## src/rtl/audio_pkg.sv

```systemverilog
// rtl/audio_pkg.sv - shared audio constants, saturation helpers and mixer state enum
package audio_pkg;

  localparam int BITDEPTH_DEF = 14;
  localparam int MIDSCALE     = 2 ** (BITDEPTH_DEF - 1);
  localparam int SAT_MAX_DEF  = MIDSCALE - 1;
  localparam int SAT_MIN_DEF  = -MIDSCALE;
  // Master volume is a fixed-point gain with 128 meaning unity.
  localparam int GAIN_SHIFT   = 7;

  typedef enum logic [1:0] {
    IDLE,
    ACCUM,
    SCALE
  } mix_state_e;

  function automatic int midscale(input int bitdepth);
    return 2 ** (bitdepth - 1);
  endfunction

  function automatic int acc_width(input int bitdepth, input int num_voices);
    return bitdepth + $clog2(num_voices);
  endfunction

endpackage

```

## src/rtl/pdm_dac.sv

```systemverilog
// rtl/pdm_dac.sv - first-order error-feedback delta-sigma modulator, one bit per clk
module pdm_dac #(
  parameter int BITDEPTH = 14
) (
  input  logic                clk,
  input  logic                rst,
  input  logic [BITDEPTH-1:0] sample,
  output logic                pdm_out
);

  logic [BITDEPTH-1:0] err_q, err_d;
  logic                pdm_q, pdm_d;
  logic [BITDEPTH:0]   sum;

  // Carry out of the error accumulator is the output bit; the remainder is fed back.
  always_comb begin
    sum   = {1'b0, err_q} + {1'b0, sample};
    err_d = sum[BITDEPTH-1:0];
    pdm_d = sum[BITDEPTH];
  end

  always_ff @(posedge clk or negedge rst) begin
    if (!rst) begin
      err_q <= '0;
      pdm_q <= 1'b0;
    end else begin
      err_q <= err_d;
      pdm_q <= pdm_d;
    end
  end

  assign pdm_out = pdm_q;

endmodule

```

## src/rtl/voice_mixer_pdm.sv

```systemverilog
// rtl/voice_mixer_pdm.sv - serial voice summer with master volume, saturation and PDM output
module voice_mixer_pdm
  import audio_pkg::*;
#(
  parameter int NUM_VOICES = 4,
  parameter int BITDEPTH   = BITDEPTH_DEF,
  parameter int VOL_BITS   = 8
) (
  input  logic                           clk,
  input  logic                           rst,
  input  logic                           sample_clock,
  input  logic [NUM_VOICES*BITDEPTH-1:0] voices,
  input  logic [VOL_BITS-1:0]            volume,
  output logic [BITDEPTH-1:0]            mix_out,
  output logic                           mix_valid,
  output logic                           pdm_out,
  output logic                           overrun
);

  localparam int ACC_W  = acc_width(BITDEPTH, NUM_VOICES);
  localparam int IDX_W  = (NUM_VOICES > 1) ? $clog2(NUM_VOICES) : 1;
  localparam int PROD_W = ACC_W + VOL_BITS + 1;

  localparam logic signed [ACC_W-1:0]  MID_ACC  = ACC_W'(midscale(BITDEPTH));
  localparam logic signed [PROD_W-1:0] SAT_MAX  = PROD_W'(midscale(BITDEPTH) - 1);
  localparam logic signed [PROD_W-1:0] SAT_MIN  = PROD_W'(-midscale(BITDEPTH));
  localparam logic [BITDEPTH-1:0]      MID_OUT  = BITDEPTH'(midscale(BITDEPTH));
  localparam logic [IDX_W-1:0]         IDX_LAST = IDX_W'(NUM_VOICES - 1);

  mix_state_e                state_q, state_d;
  logic [IDX_W-1:0]          idx_q, idx_d;
  logic signed [ACC_W-1:0]   acc_q, acc_d;
  logic [VOL_BITS-1:0]       vol_q, vol_d;
  logic [BITDEPTH-1:0]       mix_q, mix_d;
  logic                      valid_q, valid_d;
  logic                      overrun_q, overrun_d;
  logic                      sc_q, sc_d, sc2_q, sc2_d;

  logic                      trigger;
  logic [BITDEPTH-1:0]       voice_sel;
  logic signed [ACC_W-1:0]   voice_off;
  logic signed [PROD_W-1:0]  prod, scaled;
  logic [BITDEPTH-1:0]       sat;

  // Falling edge seen one clk after sampling, giving voices half a sample period to settle.
  assign trigger   = sc2_q & ~sc_q;
  assign voice_sel = voices[idx_q*BITDEPTH +: BITDEPTH];
  assign voice_off = $signed(ACC_W'(voice_sel)) - MID_ACC;
  assign prod      = $signed(PROD_W'(acc_q)) * $signed(PROD_W'({1'b0, vol_q}));
  assign scaled    = prod >>> GAIN_SHIFT;

  always_comb begin
    if (scaled > SAT_MAX) begin
      sat = {1'b0, {(BITDEPTH-1){1'b1}}};
    end else if (scaled < SAT_MIN) begin
      sat = {1'b1, {(BITDEPTH-1){1'b0}}};
    end else begin
      sat = scaled[BITDEPTH-1:0];
    end
  end

  always_comb begin
    sc_d      = sample_clock;
    sc2_d     = sc_q;
    state_d   = state_q;
    idx_d     = idx_q;
    acc_d     = acc_q;
    vol_d     = vol_q;
    mix_d     = mix_q;
    valid_d   = 1'b0;
    overrun_d = overrun_q;
    case (state_q)
      IDLE: begin
        if (trigger) begin
          state_d = ACCUM;
          acc_d   = '0;
          vol_d   = volume;
          idx_d   = '0;
        end
      end
      ACCUM: begin
        acc_d = acc_q + voice_off;
        idx_d = idx_q + 1'b1;
        if (idx_q == IDX_LAST) state_d = SCALE;
      end
      SCALE: begin
        mix_d   = sat + MID_OUT;
        valid_d = 1'b1;
        state_d = IDLE;
      end
      default: state_d = IDLE;
    endcase
    if (trigger && state_q != IDLE) overrun_d = 1'b1;
  end

  always_ff @(posedge clk or negedge rst) begin
    if (!rst) begin
      state_q   <= IDLE;
      idx_q     <= '0;
      acc_q     <= '0;
      vol_q     <= '0;
      mix_q     <= MID_OUT;
      valid_q   <= 1'b0;
      overrun_q <= 1'b0;
      sc_q      <= 1'b0;
      sc2_q     <= 1'b0;
    end else begin
      state_q   <= state_d;
      idx_q     <= idx_d;
      acc_q     <= acc_d;
      vol_q     <= vol_d;
      mix_q     <= mix_d;
      valid_q   <= valid_d;
      overrun_q <= overrun_d;
      sc_q      <= sc_d;
      sc2_q     <= sc2_d;
    end
  end

  assign mix_out   = mix_q;
  assign mix_valid = valid_q;
  assign overrun   = overrun_q;

  pdm_dac #(.BITDEPTH(BITDEPTH)) u_pdm_dac (
    .clk     (clk),
    .rst     (rst),
    .sample  (mix_q),
    .pdm_out (pdm_out)
  );

endmodule
```

## config.mk

```make
export PLATFORM = ihp-sg13g2
export DESIGN_NAME = voice_mixer_pdm
export DESIGN_NICKNAME = d
export VERILOG_FILES = /design/src/rtl/audio_pkg.sv /design/src/rtl/pdm_dac.sv /design/src/rtl/voice_mixer_pdm.sv
export SDC_FILE = /design/constraint.sdc
export NUM_CORES = 1
export LEC_CHECK = 0
export BUFFER_PORTS_ARGS = -buffer_cell sg13g2_buf_2
export CORE_AREA = 18 18 200 203
export DETAILED_ROUTE_END_ITERATION = 6
export DIE_AREA = 0 0 218 221
export PLACE_DENSITY = 0.69
export SETUP_SLACK_MARGIN = 0.3
export SKIP_CTS_REPAIR_TIMING = 1
export SYNTH_ARGS = -nofsm -noshare
export SYNTH_HDL_FRONTEND = slang
export SYNTH_SLANG_ARGS = --single-unit
```

## constraint.sdc

```tcl
create_clock -name clk -period 3.4 [get_ports clk]
set_input_delay 0 -clock clk [delete_from_list [all_inputs] [get_ports clk]]
set_output_delay 0 -clock clk [all_outputs]
set_load 0.01 [all_outputs]
```

Word-level counts from Yosys, hierarchy flattened

Index checks and enable logic that the tools add are counted.

Flip-flop bits (word level): 61
Bits in latches: 0
RAM bits: 0
ROM bits: 0
Input port bits: 67
Memories: 0

Add/sub/neg operators: 5
Multipliers: 2
Divide/modulo/power cells: 0
$lt $le $gt $ge: 2
Equal/unequal tests: 5
Shifts and indexed selects: 1
Muxes and demuxes: 10
Bitwise logic cells: 2
Reductions and logical operators: 7

Operators by type and width:

| cell                                                            | number |
|---|---|
| indexed part select 56 x 7 -> 14 bit                            | 1 |
| case mux 16 bit (2 select lines)                                | 1 |
| two-way mux 14 bit                                              | 2 |
| multiplier 16 x 9 -> 25 bit                                     | 1 |
| greater-than comparator 18 x 14 -> 1 bit, second input constant | 1 |
| < comparator 18 x 14 -> 1 bit, second input constant            | 1 |
| adder 16 x 15 -> 16 bit                                         | 1 |
| two-way mux 16 bit                                              | 1 |
| adder 14 x 14 -> 15 bit                                         | 1 |
| subtractor 14 x 14 -> 15 bit, second input constant             | 1 |
| adder 14 bit, second input constant                             | 1 |
| case mux 2 bit (2 select lines)                                 | 2 |
| two-way mux 2 bit                                               | 3 |
| AND reduction 2 bit                                             | 3 |
| multiplier 2 x 3 -> 5 bit, second input constant                | 1 |
| equality test 2 bit, second input constant                      | 2 |
| != test 2 bit, second input constant                            | 2 |
| nonzero test 2 bit                                              | 2 |
| adder 2 x 1 -> 2 bit, second input constant                     | 1 |
| equality test 2 x 1 -> 1 bit, second input constant             | 1 |
| zero test 2 bit                                                 | 1 |
| AND 1 bit                                                       | 1 |
| logical AND 1 bit                                               | 1 |
| two-way mux 1 bit                                               | 1 |
| inverter 1 bit                                                  | 1 |

Logic depth before layout (Yosys ltp)

Gate-level depths: netlist of the first run.

Depth after elaboration: 5
Gate-level depth with buffers: 24
Mapped depth without buffers: 18

By module

A second synthesis of the first run with hierarchy kept.

Cells, all modules: 1457
Area total of the unflattened synthesis: 17476.1 um^2

Modules (own cells, without submodules):

| module          | times used | cells each | area an instance (um^2) | sequential area each (um^2) |
|---|---|---|---|---|
| voice_mixer_pdm | 1          | 1342       | 15707.1                 | 2253.5 |
| pdm_dac         | 1          | 115        | 1769.0                  | 734.8 |

Worst setup path before layout of the first run

Ideal clock, no wire load.

Path kind: reg-to-reg
Start: register vol_q[1]
End: register mix_q[10], in the netlist mix_out[10]
Data arrival time: 3020 ps
Required time: 3278 ps
Setup slack: 258 ps
Stages on the path, launching flop included: 22
Buffers on the path: 4
Clock period less this slack: 3142 ps
Path through: dfrbpq_1 buf_16 nand2_1 o21ai_1 xnor2_1 xnor2_1 xnor2_1 mux2_2 a221oi_1 buf_1 nor4_1 or4_1 nor3_1 o21ai_1 a221oi_1 o21ai_1 a21o_2 mux2_1 a221oi_1 buf_4 buf_16 o21ai_1

Word-level cells in the longest chain between the ends: 5

Ends and longest elaborated chain:

| item                          | line                   | RTL |
|---|---|---|
| start: declaration            | voice_mixer_pdm.sv:33  | `logic [VOL_BITS-1:0] vol_q, vol_d;` |
| start signal: assignment      | voice_mixer_pdm.sv:111 | `vol_q <= vol_d;` |
| multiplier 16 x 9 -> 25 bit * | voice_mixer_pdm.sv:49  | `assign prod = $signed(PROD_W'(acc_q)) * $signed(PROD_W'({1'b0, vol_q}));` |
| < comparator 18 x 14 -> 1 bit | voice_mixer_pdm.sv:55  | `end else if (scaled < SAT_MIN) begin` |
| two-way mux 14 bit            | voice_mixer_pdm.sv:55  |  |
| two-way mux 14 bit *          | voice_mixer_pdm.sv:53  | `if (scaled > SAT_MAX) begin` |
| adder 14 bit *                | voice_mixer_pdm.sv:87  | `mix_d = sat + MID_OUT;` |
| end signal: assignment        | voice_mixer_pdm.sv:112 | `mix_q <= mix_d;` |
| end: declaration              | voice_mixer_pdm.sv:34  | `logic [BITDEPTH-1:0] mix_q, mix_d;` |

Mark *: on every way between the ends. The rest lies on a longest branch, timed or not.
A chain may end at the register's enable or synchronous reset.

Worst setup path in the final report of the first run

Start: register vol_q[1]
End: register mix_q[11], in the netlist mix_out[11]

Same word-level chain as after synthesis.

==> out/qor.csv, run 1 <==
metric,value,unit
status,"finished, violations left",
violations,fanout limit,
end_kind,register,
fin_crit_sh,95.4,%
worst_pin_slew,0.395,ns
via_per_inst,5.95,
ant_nets,0,
cts_buffers,17,
insertion_delay,0.30,ns
yosys_register_bits,61,
portBuffers,83,
crit_chain,buf_8 > buf_1 > buf_1 > a22oi_1 > o21ai_1 > xor2_1 > xnor2_1 > xnor2_1 > xnor2_1 > xnor2_1 > xnor2_1 > o21ai_1 > o21ai_1 > a21o_1 > a221oi_1 > or2_1 > a21oi_2 > a21o_2 > mux2_1 > a221oi_1 > buf_2 > buf_2 > o21ai_1,
final_nets,1643,
grt.metal4_usage,0.0372,%
chipWidth,218,µm
dominantRegCellSynth,dfrbpq_1,
cp_top_family,compound AO/OA/AOI/OAI gates,
top_usage_layer,Metal2,
hold_path_class,in2reg,
arrival,3.42,ns
cts-root-buf,buf_8,
min_period,3.24,ns
worst-path-buf-inv,5,
use_metal2,20.2,%
num_rows,48,
grt_max_degree,17,
relSlewSlack,84.3,%
post-place-ws,0.0131,ns
layout_setup_ws,0.156,ns
gp_congestion,0.550,
clkSlewWorstSetupHoldPaths,0.03,ns
hold_viol,0,
yosysWarnings,1,
start_kind,register,
drt-total-wl,31800,µm
synthDistinctLibCells,35,
cts_tree,built,
syn-cell-area,16900,µm²
ios,84,
multi_input_area,12200,µm²
fin_skew,0.00520,ns
area_growth,12.4,%
num_vias,9388,
clock.fmax,308,MHz
syn_inst,1354,
cpPeakStageDelay,0.22,ns
antenna_found_initial,0,
die_y,221,µm
start_util,51.3,%
required,3.57,ns
cts_max_level,4,
synth_area_per_cell,12.5,µm²
layout-drive-gt1-share,11.7,%
maxCapViolCount,0,
nWellTaps,0,
synth_seq_area_share,17.7,%
die_area,48200,µm²
crit_fanout,7,
grt_pass1_wl,50300,µm
grt_use_metal3,14.2,%
cp_slowest_cell,dfrbpq_2,
clockBufferDepth,2,
r2r_cells,23,
syn-num-nets,1421,
core,32900,µm²
grt_usage,8.45,%
wire_per_inst,20.2,µm
rsz0062_at_grt,true,
critPathMostFrequentCell,xnor2_1,
drv_fanout,1,
seq_area,3020,µm²
final_area,19000,µm²
slew_violations,0,
hold_path_depth,5,
drc,0,
setup_viol,0,
worst-path-stages,23,
first_global_vias,8860,
drt_iter0_drc,426,
dpl-instance-area,17300,µm²
post-dp-hpwl,25000,µm
overflow,0,
critPathKind,reg2reg,
clock_sinks,61,
firstDrtPassIters,5,
fillers,1862,
diodes,0,
[state kept, by name (all words and copies together), names as in the netlist]
| signal | cells |
|---|---|
| acc_q | 16 |
| mix_out | 14 |
| u_pdm_dac.err_q | 14 |
| vol_q | 8 |
| idx_q | 2 |
| state_q | 2 |
| mix_valid | 1 |
| overrun | 1 |
| sc2_d | 1 |
| sc2_q | 1 |
| u_pdm_dac.pdm_out | 1 |
[per-stage QoR]
step / setup TNS, ns / util [%] / hold slack (ns) / instances
finish: 0 / 57.7 / 0.158 / 1577
global placement: 0 / 52.4 / 0.0916 / 1476
CTS: 0 / 54.8 / -0.220 / 1496
floorplan: 0 / - / 0.0322 / 1354
global route: -0.641 / 57.7 / 0.156 / 1577
detailed placement: 0 / 52.4 / 0.0924 / 1476
[cells in the mapped netlist (26+ instances only)]
cell / count / area (µm²)
nand2_1: 211 / 1530
inv_1: 50 / 272
xnor2_1: 186 / 2700
buf_1: 52 / 377
dfrbpq_1: 61 / 2990
o21ai_1: 164 / 1490
xor2_1: 47 / 682
nand4_1: 26 / 283
nand2b_1: 29 / 263
nor2_1: 98 / 711
and2_1: 35 / 318
a22oi_1: 48 / 521
a21o_1: 30 / 381
a21oi_1: 102 / 925
[area by class of cell]
| type | instances | area share, % |
|---|---|---|
| flip-flops and latches | 61 | 15.9 |
| clock inverters | 3 | 0.0860 |
| inverters | 50 | 1.43 |
| repair buffers | 309 | 14.6 |
| clock buffers | 17 | 3.94 |
| multi-input cells | 1137 | 64.1 |
[worst register-to-register path, stage by stage (launching register included)]
cell,delay (ns)
dfrbpq_2,0.22
buf_8,0.10
buf_1,0.07
buf_1,0.07
a22oi_1,0.07
o21ai_1,0.15
xor2_1,0.16
xnor2_1,0.16
xnor2_1,0.14
xnor2_1,0.16
xnor2_1,0.13
xnor2_1,0.13
o21ai_1,0.17
o21ai_1,0.13
a21o_1,0.15
a221oi_1,0.22
or2_1,0.13
a21oi_2,0.06
a21o_2,0.15
mux2_1,0.13
a221oi_1,0.16
buf_2,0.13
buf_2,0.10
o21ai_1,0.06
[layout by cell type (no fill, tap or decap), types with 2 or more instances in the layout]
master,netlist,final
nand2_1,211,203
xnor2_1,186,186
buf_1,52,168
o21ai_1,164,164
buf_2,11,113
a21oi_1,102,99
nor2_1,98,97
inv_1,50,53
a22oi_1,48,48
xor2_1,47,47
dfrbpq_1,61,44
and2_1,35,35
a21o_1,30,29
nand2b_1,29,29
nand4_1,26,26
or2_1,25,25
mux2_1,25,25
nand3_1,19,19
nor3_1,19,17
dfrbpq_2,0,17
a221oi_1,16,16
buf_16,8,16
nor2b_1,14,14
mux4_1,14,14
buf_8,21,12
and3_1,11,10
dlygate4sd3_1,0,10
nand2_2,1,9
buf_4,14,7
or3_1,5,5
nand3b_1,4,4
a21oi_2,0,3
nor3_2,1,3
or4_1,2,2
a21o_2,1,2
nor4_1,2,2
[worst paths after layout]
path	from	slack, ns	end
max	vol_q[1]	0.16	mix_out[11]
min	voices[24]	0.16	acc_q[10]
min reg2reg	sc2_d	0.21	sc2_q
max reg2reg	vol_q[1]	0.16	mix_out[11]
max in group asynchronous	rst	2.33	acc_q[0]
min in group asynchronous	rst	0.32	vol_q[1]
[per-layer routing]
metal	share of wire, %	routed length [µm]	vias up
Metal1	-	-	5090
Metal2	51	16400	4084
Metal3	46	14500	214
Metal4	3.1	980	0
Metal5	0	0	-
[kinds of logic after synthesis]
logic type	share of synthesized area [%]
buffers and inverters	10.7
xor gates and xnor gates	20.0
AOI/OAI and AO/OA	21.1
muxes	5.96
and+or+nand+nor	24.6
DFF	17.7
Power of run 1 is not shown: default switching activity piles up to over one toggle a cycle in this logic, so the estimate is an artifact.
==> run 2: changes to the inputs <==
Settings changed: CELL_PAD_IN_SITES_DETAIL_PLACEMENT from default to 0, CELL_PAD_IN_SITES_GLOBAL_PLACEMENT from default to 1, CORE_AREA 18 18 200 203 to 18 18 205 208, DIE_AREA 0 0 218 221 to 0 0 223 226, PLACE_DENSITY 0.69 to default, PLACE_DENSITY_LB_ADDON from default to 0.1.
==> run 2 against run 1 <==
  * Largest cell class unchanged
  * Utilization fell by 2.9 points
  * Cell count rose by 1.8%
  * Critical path type unchanged
  * The run still ends with fanout limit unresolved
  * Register-to-register slack barely moved
  * First-iteration DRC count rose by 0.47%
==> out/qor.csv, run 2 (synthesis results as in run 1) <==
metric,value,unit
grt.metal4_usage,0,%
status,"finished, violations left",
core,35300,µm²
hold_path_depth,5,
fin_skew,0.00382,ns
num_vias,9476,
layout_common_cells,"205 x nand2_1, 186 x xnor2_1, 185 x buf_1",
worst_pin_slew,0.431,ns
ant_nets,0,
largest_reg_flops,16,
min_period,3.24,ns
cts_max_level,4,
use_metal2,19.0,%
drc,0,
antenna_found_initial,0,
num_rows,50,
cp_slowest_cell,a221oi_1,
grt_pass1_wl,52700,µm
top_usage_layer,Metal2,
post-dp-hpwl,26800,µm
drt_iter0_drc,428,
r2r-end,mix_out[4],
min-delay-start,voices[15],
dpl-instance-area,17400,µm²
drv_fanout,1,
setup_tns,0,ns
maxCapViolCount,0,
mostFrequentLayoutCell,nand2_1,
layout-drive-gt1-share,12.0,%
relSlewSlack,82.8,%
area_growth,14.5,%
chipWidth,223,µm
clkSlewWorstSetupHoldPaths,0.03,ns
rsz0062_at_grt,true,
regToRegStartpoint,vol_q[2],
r2r_cells,22,
insertion_delay,0.30,ns
ios,84,
start_util,47.9,%
gp_congestion,0.578,
clockBufferDepth,2,
dp_cells,1491,
top_register,acc_q,
via_per_inst,5.90,
cts_tree,built,
cpPeakStageDelay,0.22,ns
hold_viol,0,
slew_violations,0,
critPathMostFrequentCell,o21ai_1,
final_cell_count_no_fill,1605,
clock.fmax,309,MHz
required,3.58,ns
arrival,3.41,ns
portBuffers,83,
drt-total-wl,33600,µm
first_global_vias,9193,
diodes,0,
die_y,226,µm
final_nets,1671,
wire_per_inst,20.9,µm
critPathKind,reg2reg,
cts_buffers,17,
violations,fanout limit,
r2r_slack,0.16,ns
start_kind,register,
crit_fanout,8,
grt_use_metal3,15.6,%
end_kind,register,
fin_crit_sh,95.1,%
cts-root-buf,buf_8,
firstDrtPassIters,4,
overflow,0,
final_area,19300,µm²
clock_sinks,61,
whs_endpoint,acc_q[1],
crit_chain,buf_1 > a22oi_1 > o21ai_1 > xnor2_1 > xnor2_1 > xnor2_1 > buf_2 > mux2_1 > and3_1 > or4_1 > o21ai_1 > o21ai_1 > a21o_1 > a221oi_1 > buf_1 > o21ai_1 > a21o_2 > mux2_1 > a221oi_1 > buf_2 > buf_8 > o21ai_1,
hold_path_class,in2reg,
setup_viol,0,
nWellTaps,0,
grt_usage,8.60,%
grt_max_degree,17,
die_area,50400,µm²
run 2: cell count changes in the layout (fill, tap and decap cells not counted), moves of 2 or more:
cell | previous run | this run
buf_1 | 168 | 185
nand2_2 | 9 | 7
buf_4 | 7 | 16
buf_2 | 113 | 110
nand2_1 | 203 | 205
buf_8 | 12 | 16
run 2: area by class of cell:
cell class / count / area [µm²]
repair buffers: 337 / 3140
multi-input cells: 1137 / 12200
fillers: 2108 / 15900
inverters: 50 / 272
flip-flops and latches: 61 / 3020
clock inverters: 3 / 16.3
clock buffers: 17 / 749
run 2: worst max-delay path: cells and delay by family (launching register included):
kind	cells	cell delay, ns
AO/OA/AOI/OAI	10	1.31
flip-flops	1	0.21
multiplexers	2	0.30
buffers and inverters	5	0.57
XOR/XNOR	3	0.46
AND/OR/NAND/NOR	2	0.29
run 2: per-layer routing:
metal   part of all wire, %  wire [µm]  up-vias
Metal5                    0          0        -
Metal4                  2.2        743        0
Metal3                   48      16100      146
Metal2                   50      16700     4187
Metal1                    -          -     5143
run 2: worst max-delay path by stage:
stage | from | endpoint
2_1_floorplan | vol_q[1] | mix_out[10]
3_3_place_gp | vol_q[5] | mix_out[2]
3_5_place_dp | vol_q[5] | mix_out[4]
4_1_cts | vol_q[5] | mix_out[4]
5_1_grt | vol_q[2] | mix_out[8]
6_report | vol_q[2] | mix_out[4]
run 2: per-stage QoR:
stage	setup WS, ns	hold WS [ns]	utilization, %
global route	-0.136	0.145	54.8
floorplan	0.303	0.0322	-
global placement	0.0239	0.102	49.3
finish	0.165	0.154	54.8
CTS	-0.0229	-0.219	51.5
detailed placement	-0.0178	0.102	49.3
Power of run 2 is left out for the same reason.
